**src/rtl/mips_alu_issue.sv**
```systemverilog
// Decode/issue front end for the combinational MIPS ALU: decodes instruction words,
// reads the register file with writeback bypass, retires results and resolves branches.
module mips_alu_issue #(
  parameter int DATA_W = 32,
  parameter int OP_W = 4,
  parameter logic [DATA_W-1:0] RESET_PC = 32'h0
) (
  input  logic              clk,
  input  logic              rst,
  input  logic              instr_valid,
  input  logic [31:0]       instr,
  output logic              instr_ready,
  output logic [DATA_W-1:0] alu_in1,
  output logic [DATA_W-1:0] alu_in2,
  output logic [DATA_W-1:0] alu_instc,
  output logic [OP_W-1:0]   alu_op,
  input  logic [DATA_W-1:0] alu_result,
  input  logic              alu_br_taken,
  output logic [DATA_W-1:0] mem_addr,
  output logic              mem_addr_valid,
  input  logic              dbg_we,
  input  logic [4:0]        dbg_addr,
  input  logic [DATA_W-1:0] dbg_wdata,
  output logic [DATA_W-1:0] pc,
  output logic [15:0]       retire_cnt
);

  localparam logic [OP_W-1:0] OP_ADDI = OP_W'(0);
  localparam logic [OP_W-1:0] OP_SUB  = OP_W'(1);
  localparam logic [OP_W-1:0] OP_BEQ  = OP_W'(2);
  localparam logic [OP_W-1:0] OP_BNE  = OP_W'(3);
  localparam logic [OP_W-1:0] OP_LW   = OP_W'(4);
  localparam logic [OP_W-1:0] OP_SW   = OP_W'(5);
  localparam logic [OP_W-1:0] OP_AND  = OP_W'(6);
  localparam logic [OP_W-1:0] OP_ANDI = OP_W'(7);
  localparam logic [OP_W-1:0] OP_XOR  = OP_W'(8);
  localparam logic [OP_W-1:0] OP_SLT  = OP_W'(9);
  localparam logic [OP_W-1:0] OP_SLTI = OP_W'(10);
  localparam logic [OP_W-1:0] OP_NOP  = OP_W'(11);

  typedef enum logic [1:0] {S_IDLE, S_EXEC, S_BR} state_t;

  state_t state, state_nxt;

  logic [DATA_W-1:0] regs [32];

  logic              ex_wr_en;
  logic [4:0]        ex_wr_idx;
  logic              ex_mem;
  logic [DATA_W-1:0] ex_br_off;

  logic [4:0]        rs_idx, rt_idx;
  logic [DATA_W-1:0] sext_imm;
  logic [OP_W-1:0]   dec_op;
  logic              dec_wr_en;
  logic [4:0]        dec_wr_idx;
  logic              dec_mem;
  logic              dec_branch;
  logic [DATA_W-1:0] dec_instc;
  logic              accept;
  logic              wb_en;
  logic [DATA_W-1:0] rs_val, rt_val;

  assign rs_idx   = instr[25:21];
  assign rt_idx   = instr[20:16];
  assign sext_imm = {{(DATA_W-16){instr[15]}}, instr[15:0]};

  always_comb begin
    dec_op     = OP_NOP;
    dec_wr_en  = 1'b0;
    dec_wr_idx = rt_idx;
    dec_mem    = 1'b0;
    dec_branch = 1'b0;
    dec_instc  = sext_imm;
    if (instr[31:26] == 6'h00) begin
      dec_instc  = '0;
      dec_wr_idx = instr[15:11];
      case (instr[5:0])
        6'h22:   begin dec_op = OP_SUB; dec_wr_en = 1'b1; end
        6'h24:   begin dec_op = OP_AND; dec_wr_en = 1'b1; end
        6'h26:   begin dec_op = OP_XOR; dec_wr_en = 1'b1; end
        6'h2A:   begin dec_op = OP_SLT; dec_wr_en = 1'b1; end
        default: dec_op = OP_NOP;
      endcase
    end else begin
      case (instr[31:26])
        6'h08:   begin dec_op = OP_ADDI; dec_wr_en = 1'b1; end
        6'h04:   begin dec_op = OP_BEQ; dec_branch = 1'b1; end
        6'h05:   begin dec_op = OP_BNE; dec_branch = 1'b1; end
        6'h23:   begin dec_op = OP_LW; dec_mem = 1'b1; end
        6'h2B:   begin dec_op = OP_SW; dec_mem = 1'b1; end
        6'h0C:   begin
          dec_op    = OP_ANDI;
          dec_wr_en = 1'b1;
          dec_instc = {{(DATA_W-16){1'b0}}, instr[15:0]};
        end
        6'h0A:   begin dec_op = OP_SLTI; dec_wr_en = 1'b1; end
        default: dec_op = OP_NOP;
      endcase
    end
    if (dec_wr_idx == 5'd0) dec_wr_en = 1'b0;
  end

  // Operands forward the result retiring on this same edge instead of the stale register.
  assign wb_en  = (state == S_EXEC) && ex_wr_en;
  assign rs_val = (wb_en && ex_wr_idx == rs_idx) ? alu_result : regs[rs_idx];
  assign rt_val = (wb_en && ex_wr_idx == rt_idx) ? alu_result : regs[rt_idx];

  always_comb begin
    instr_ready = !rst && (state != S_BR);
    accept      = instr_valid && instr_ready;
    state_nxt   = state;
    case (state)
      S_IDLE, S_EXEC: state_nxt = accept ? (dec_branch ? S_BR : S_EXEC) : S_IDLE;
      S_BR:           state_nxt = S_IDLE;
      default:        state_nxt = S_IDLE;
    endcase
  end

  always_ff @(posedge clk) begin
    if (rst) begin
      state          <= S_IDLE;
      alu_in1        <= '0;
      alu_in2        <= '0;
      alu_instc      <= '0;
      alu_op         <= OP_NOP;
      ex_wr_en       <= 1'b0;
      ex_wr_idx      <= '0;
      ex_mem         <= 1'b0;
      ex_br_off      <= '0;
      mem_addr       <= '0;
      mem_addr_valid <= 1'b0;
      pc             <= RESET_PC;
      retire_cnt     <= '0;
    end else begin
      state          <= state_nxt;
      mem_addr_valid <= 1'b0;
      if (state != S_IDLE) retire_cnt <= retire_cnt + 16'd1;
      if (state == S_EXEC && ex_mem) begin
        mem_addr       <= alu_result;
        mem_addr_valid <= 1'b1;
      end
      // pc already points past the branch, so only the scaled offset is added.
      if (state == S_BR && alu_br_taken) pc <= pc + ex_br_off;
      if (accept) begin
        alu_in1   <= rs_val;
        alu_in2   <= rt_val;
        alu_instc <= dec_instc;
        alu_op    <= dec_op;
        ex_wr_en  <= dec_wr_en;
        ex_wr_idx <= dec_wr_idx;
        ex_mem    <= dec_mem;
        ex_br_off <= {sext_imm[DATA_W-3:0], 2'b00};
        pc        <= pc + DATA_W'(4);
      end else begin
        alu_op <= OP_NOP;
      end
    end
  end

  // Writeback is ordered after the debug port so it wins on an index collision.
  always_ff @(posedge clk) begin
    if (rst) begin
      for (int i = 0; i < 32; i++) regs[i] <= '0;
    end else begin
      if (dbg_we && dbg_addr != 5'd0) regs[dbg_addr] <= dbg_wdata;
      if (wb_en) regs[ex_wr_idx] <= alu_result;
    end
  end

endmodule

```
**config.mk**
```make
export PLATFORM = asap7
export DESIGN_NAME = mips_alu_issue
export DESIGN_NICKNAME = d
export VERILOG_FILES = /design/src/rtl/mips_alu_issue.sv
export SDC_FILE = /design/constraint.sdc
export NUM_CORES = 2
export LEC_CHECK = 0
export ABC_AREA = 0
export ABC_CLOCK_PERIOD_IN_PS = 700
export BUFFER_PORTS_ARGS = -buffer_cell BUFx4_ASAP7_75t_R
export CAP_MARGIN = 20
export CORE_UTILIZATION = 35
export CORNER = TC
export CTS_CLUSTER_DIAMETER = 20
export DETAILED_ROUTE_END_ITERATION = 8
export GPL_ROUTABILITY_DRIVEN = 0
export GPL_TIMING_DRIVEN = 0
export PLACE_DENSITY = 0.51
export SYNTH_ARGS = -nofsm -noshare
export SYNTH_HDL_FRONTEND = slang
export SYNTH_SLANG_ARGS = --single-unit
```
**constraint.sdc**
```tcl
# times in ps, capacitances in fF
create_clock -name clk -period 700 [get_ports clk]
set_clock_uncertainty 5 [all_clocks]
set_input_delay 35 -clock clk [delete_from_list [all_inputs] [get_ports clk]]
set_output_delay 35 -clock clk [all_outputs]
set_load 1 [all_outputs]
```
After elaboration in Yosys (flattened, before gate mapping)
Memories as Yosys holds them, arrays and structs flattened. A register that Yosys moved wholly into a read port is not among the register bits. Cells that the tools add are included.

Add/subtract/negate cells: 3. Equality and inequality tests: 14. Muxes and demuxes: 32. Bitwise operators: 2. Reductions and logical operators: 22.

Operator list (number): two-way mux 32 bit (6); OR reduction 32 bit (2); equality test 6 bit, second input constant (6); adder 32 x 3 -> 32 bit, second input constant (1); adder 32 bit (1); one-hot mux 4 bit (7 select lines) (1); two-way mux 1 bit (19); equality test 6 x 4 -> 1 bit, second input constant (3); adder 16 x 1 -> 16 bit, second input constant (1); one-hot mux 4 bit (4 select lines) (1); two-way mux 5 bit (3); equality test 6 x 3 -> 1 bit, second input constant (2); OR reduction 2 bit (4); logical AND 1 bit (6); zero test 6 bit (1); OR reduction 3 bit (2); zero test 5 bit (1); nonzero test 5 bit (1); two-way mux 4 bit (1); nonzero test 2 bit (2); OR reduction 4 bit (1); equality test 2 x 1 -> 1 bit, second input constant (1); equality test 2 bit, second input constant (1); zero test 2 bit (1); other kinds (4) (5).

Bits in registers: 142. Memory bits (writable): 1024. Bits of input ports: 106. Output and inout bits: 182. Logic and storage cells: 85. Memories: 1.

Memories: regs (words 32, width 32, rd ports 2, clocked after memory_dff 2, wr ports 32, RTL line 45) `logic [DATA_W-1:0] regs [32];`.

Longest topological paths before layout
Depth in word-level cells: 7. Depth in mapped cells: 21. Mapped depth without buffers: 14.

Worst setup path before layout
Ideal clock, no wire load.

Path type: reg-to-reg. Start point: reg state[0]. End point: reg pc[28]. Setup time: 19.7 ps. Data arrival time: 652.2 ps. Required time: 675.3 ps. Slack: 23.2 ps. Stages on the path, launching flop included: 21. Path buffers: 6. Period minus slack after synthesis: 676.8 ps. Cells stage by stage: DFFHQNx1 > INVx1 > OA211x2 > BUFx6f > BUFx3 > BUFx2 > BUFx2 > BUFx2 > OR2x2 > BUFx2 > FAx1 > INVx1 > OA22x2 > OR3x1 > AND4x1 > OR4x1 > AO221x1 > OAI21x1 > AND4x1 > OA211x2 > AO21x1.

Cells in the longest elaborated chain, start to end: 4. Elaborated cells between the ends (all ways): 7. Those cells by class: eq/ne (2); mux (1); reduce/logical (4).

Ends and longest elaborated chain: start, declared (RTL line 43) `state_t state, state_nxt;`; start signal, assigned (RTL line 136) `state <= state_nxt;`; != test 2 bit (RTL line 110) `instr_ready = !rst && (state != S_BR);`; logical AND 1 bit (RTL line 110); logical AND 1 bit (RTL line 111) `accept = instr_valid && instr_ready;`; two-way mux 32 bit or nonzero test 2 bit (tied branches); end signal, assigned (RTL line 144) `if (state == S_BR && alu_br_taken) pc <= pc + ex_br_off;`; end signal, assigned (RTL line 154) `pc <= pc + DATA_W'(4);`; end, declared (RTL line 24) `output logic [DATA_W-1:0] pc,`.

Several ways; a longest one is shown, not always the timed one. A chain may end at the register's enable or synchronous reset.

Worst setup path after layout
Start point: reg state[1]. End point: reg pc[28].

The elaborated chain is that of the path after synthesis.

==> reports/qor.csv <==
metric;value;unit
syn avg cell area;0.120;um^2
Clock Path Buffers;4;
Core ar.;3140;um^2
Distinct cells, synth;48;
pin count of the biggest net entering global routing;23;
CTS clock-pin slew for the worst setup and hold paths;18;ps
setup violators final;0;
# diodes;0;
synthesized flop and latch total;1213;
Ys Warns;1;
final worst setup slack;24.6;ps
H-tree Lvls;3;
Placed Area;1150;um^2
synthesized instance count;9182;
Hold Vio Cnt, Final;0;
FP Rows;207;
critical path type;flop to flop;
Worst-Skew Late Latency;127;ps
first-pass GRT wire length;83.9;mm
Hold Worst Slack;19.4;ps
Worst Path Max Fanout;19;
vias;118000;
critical path arrival;787;ps
number of port buffers;254;
layout cell share with drive strength beyond 1;36.1;%
Die H;58.2;um
HPWL after detailed placement;51.3;mm
drt wl/cell;6.55;um
initial DRC count;4773;
Slew headroom;49.3;%
share of flip-flops with an asynchronous set or reset;0;%
FILL cells;15600;
routed vias/inst;11.2;
Worst Max-Slew Pin Slew;162;ps
Max-Cap Viols;0;
all-layer global routing usage;22.9;%
RSZ-0062 raised after global routing;no;
Total Neg Setup Slack;0;ps
reg2reg setup slack;25;ps
Final Cell Area;1220;um^2
Hold/Removal Path Class;input pin to flop;
Final Max Tran Viols;0;
CTS Sinks;1213;
global route overflow;0;
IO Count;288;
R2R cell count;16;
fraction of the cycle the final worst path needs;96.5;%
Mapped Area;1100;um^2
Yosys top cell by area;DFFHQNx1;
Power Total;5.42;mW
DRT Pass-1 Iters;6;
VDD IR max;0.00286;V
CTS tree;built;
minimum clock period;675;ps
status;complete, no violations;
register area share after synthesis;32.0;%
final WL;69.2;mm
PwrDens;4440;nW/um^2
Leakage;1130;nW
antenna viol nets, final;0;
Remaining DRCs;0;
die width;58.2;um
effective utilization at floorplan;35.2;%
Critical Path RT;811;ps
Max Freq;1480;MHz
vias in the first global route;87100;
Root Driver;BUFx16f;
Synth Flop Type;DFFHQNx1;
total CTS buffers;81;
crit end category;flop;
top cells by area, synth;DFFHQNx1, OA211x2, AO221x1, NAND2x1, BUFx2;
Synth top area share;32.0;%
nets;9983;
die area;3380;um^2
Startpoint Class;flop;
Hold Crit Depth;7;
Area Overhead vs Synth;10.6;%
dpl ws;-69.9;ps
-- state kept, by name, summed over array words and instances, names as in the netlist --
| name | cells |
|---|---|
| ex_mem | 1 |
| alu_instc | 17 |
| ex_wr_idx | 5 |
| retire_cnt | 16 |
| alu_in1 | 32 |
| ex_wr_en | 1 |
| regs | 1024 |
| mem_addr | 32 |
| alu_op | 4 |
| mem_addr_valid | 1 |
| state | 2 |
| ex_br_off | 16 |
| pc | 30 |
| alu_in2 | 32 |
-- placed cells by master, fill, tap and decap left out, types with 22 or more instances in the layout --
cell type | synthesis | final
BUFx2 | 1105 | 1466
INVx1 | 980 | 980
XNOR2x2 | 31 | 31
OA21x2 | 151 | 151
NAND2x1 | 1037 | 1037
AND3x1 | 223 | 223
OR4x1 | 22 | 22
OR3x1 | 658 | 658
OR2x2 | 38 | 38
AO221x1 | 723 | 723
AND2x2 | 84 | 84
AO32x1 | 52 | 52
NOR2x1 | 874 | 874
OAI21x1 | 85 | 85
AO222x2 | 224 | 224
AOI21x1 | 25 | 25
BUFx24 | 0 | 83
OA211x2 | 1155 | 1155
AO21x1 | 386 | 386
DFFHQNx1 | 1213 | 1211
BUFx4 | 1 | 255
-- worst paths after layout --
| kind | start | to |
|---|---|---|
| setup / recovery | state[1]$_SDFF_PP0_ | pc[28]$_SDFFE_PP0P_ |
| hold / removal | dbg_wdata[27] | regs[1][27]$_DFFE_PP_ |
| setup reg to reg | state[1]$_SDFF_PP0_ | pc[28]$_SDFFE_PP0P_ |
| hold reg to reg | alu_in2[29]$_SDFFE_PP0P_ | alu_in2[29]$_SDFFE_PP0P_ |
-- through the flow --
stage	util, %	std cells
global placement	36.6	10100
detailed placement	36.6	10100
CTS	38.9	10600
finish	38.9	10600
floorplan	-	9183
global route	38.9	10600
-- synthesized netlist by cell type (all sizes together), types with 5 or more instances --
| library cell | count |
|---|---|
| AND2 | 84 |
| AND3 | 223 |
| AND4 | 20 |
| AO21 | 387 |
| AO221 | 723 |
| AO222 | 224 |
| AO32 | 52 |
| AOI21 | 25 |
| AOI211 | 20 |
| BUF | 1113 |
| DFFHQN | 1213 |
| INV | 981 |
| MAJ | 11 |
| NAND2 | 1037 |
| NOR2 | 874 |
| OA21 | 151 |
| OA211 | 1155 |
| OA22 | 5 |
| OAI21 | 85 |
| OAI22 | 6 |
| OR2 | 38 |
| OR3 | 658 |
| OR4 | 22 |
| OR5 | 5 |
| XNOR2 | 34 |
| XOR2 | 10 |
-- final cells by class --
| cell class | instances | area [um^2] | area share [%] |
|---|---|---|---|
| multi-input cells | 5874 | 625 | 51.3 |
| flip-flops and latches | 1213 | 354 | 29.0 |
| plain buffers | 1110 | 81.4 | 6.67 |
| repair buffers | 613 | 52.1 | 4.27 |
| clock buffers | 122 | 43.2 | 3.54 |
| inverters | 981 | 43.0 | 3.52 |
| well taps | 623 | 18.2 | 1.49 |
| clock inverters | 22 | 3.19 | 0.262 |
| tie cells | 2 | 0.0875 | 0.00717 |
-- repair_timing --
| item | 4_1_cts | 5_1_grt |
|---|---|---|
| endpoints found under the hold margin | 1154 | 0 |
| endpoints found under the setup margin | 9 | 3 |
| gates resized for setup | 4 | 0 |
| hold buffers | 358 | 0 |
| pin swaps | 1 | 0 |
| setup buffers | 1 | 0 |
-- worst max-delay path, cell delays in order, from the launching register on --
cell and delay [ps]:
DFFHQNx2 72, INVx1 29, AO211x2 43, BUFx2 45, BUFx2 54, AO21x1 41, FAx1 36, INVx1 27
OA22x2 35, OR3x1 30, AND4x1 25, OR4x1 40, AO221x1 40, OAI21x1 30, AOI211x1 35, OA211x2 41
AO21x1 23
-- cell families (layout without fill, tap and decap cells) --
group           after synthesis  after routing  synth area share, %
simple gates               2970           2970                 23.7
compound gates             2848           2848                 32.2
buf+inv                    2094           2848                 11.3
flops                      1213           1213                 32.0
xor+xnor                     44             44                0.643
fa+ha+maj                    12             12                0.149
other cells                   1              2              0.00396
-- layer usage --
layer  share of wire [%]  routed length, um  track usage [%]
M2                    29              20000             44.5
M3                    41              28100             40.2
M4                    21              14500             17.9
M5                   8.7               5990             11.6
M6                  0.89                617            0.351
M7                 0.029                 20           0.0324
-- report_power, final --
part / total (mW) / leakage (nW) / internal, mW / switching (mW)
registers: 2.12 / 266 / 2.10 / 0.0226
logic: 1.03 / 796 / 0.345 / 0.680
clock network: 2.28 / 72.2 / 1.39 / 0.881
total: 5.42 / 1130 / 3.83 / 1.58
(Power assumes the default switching activity.)
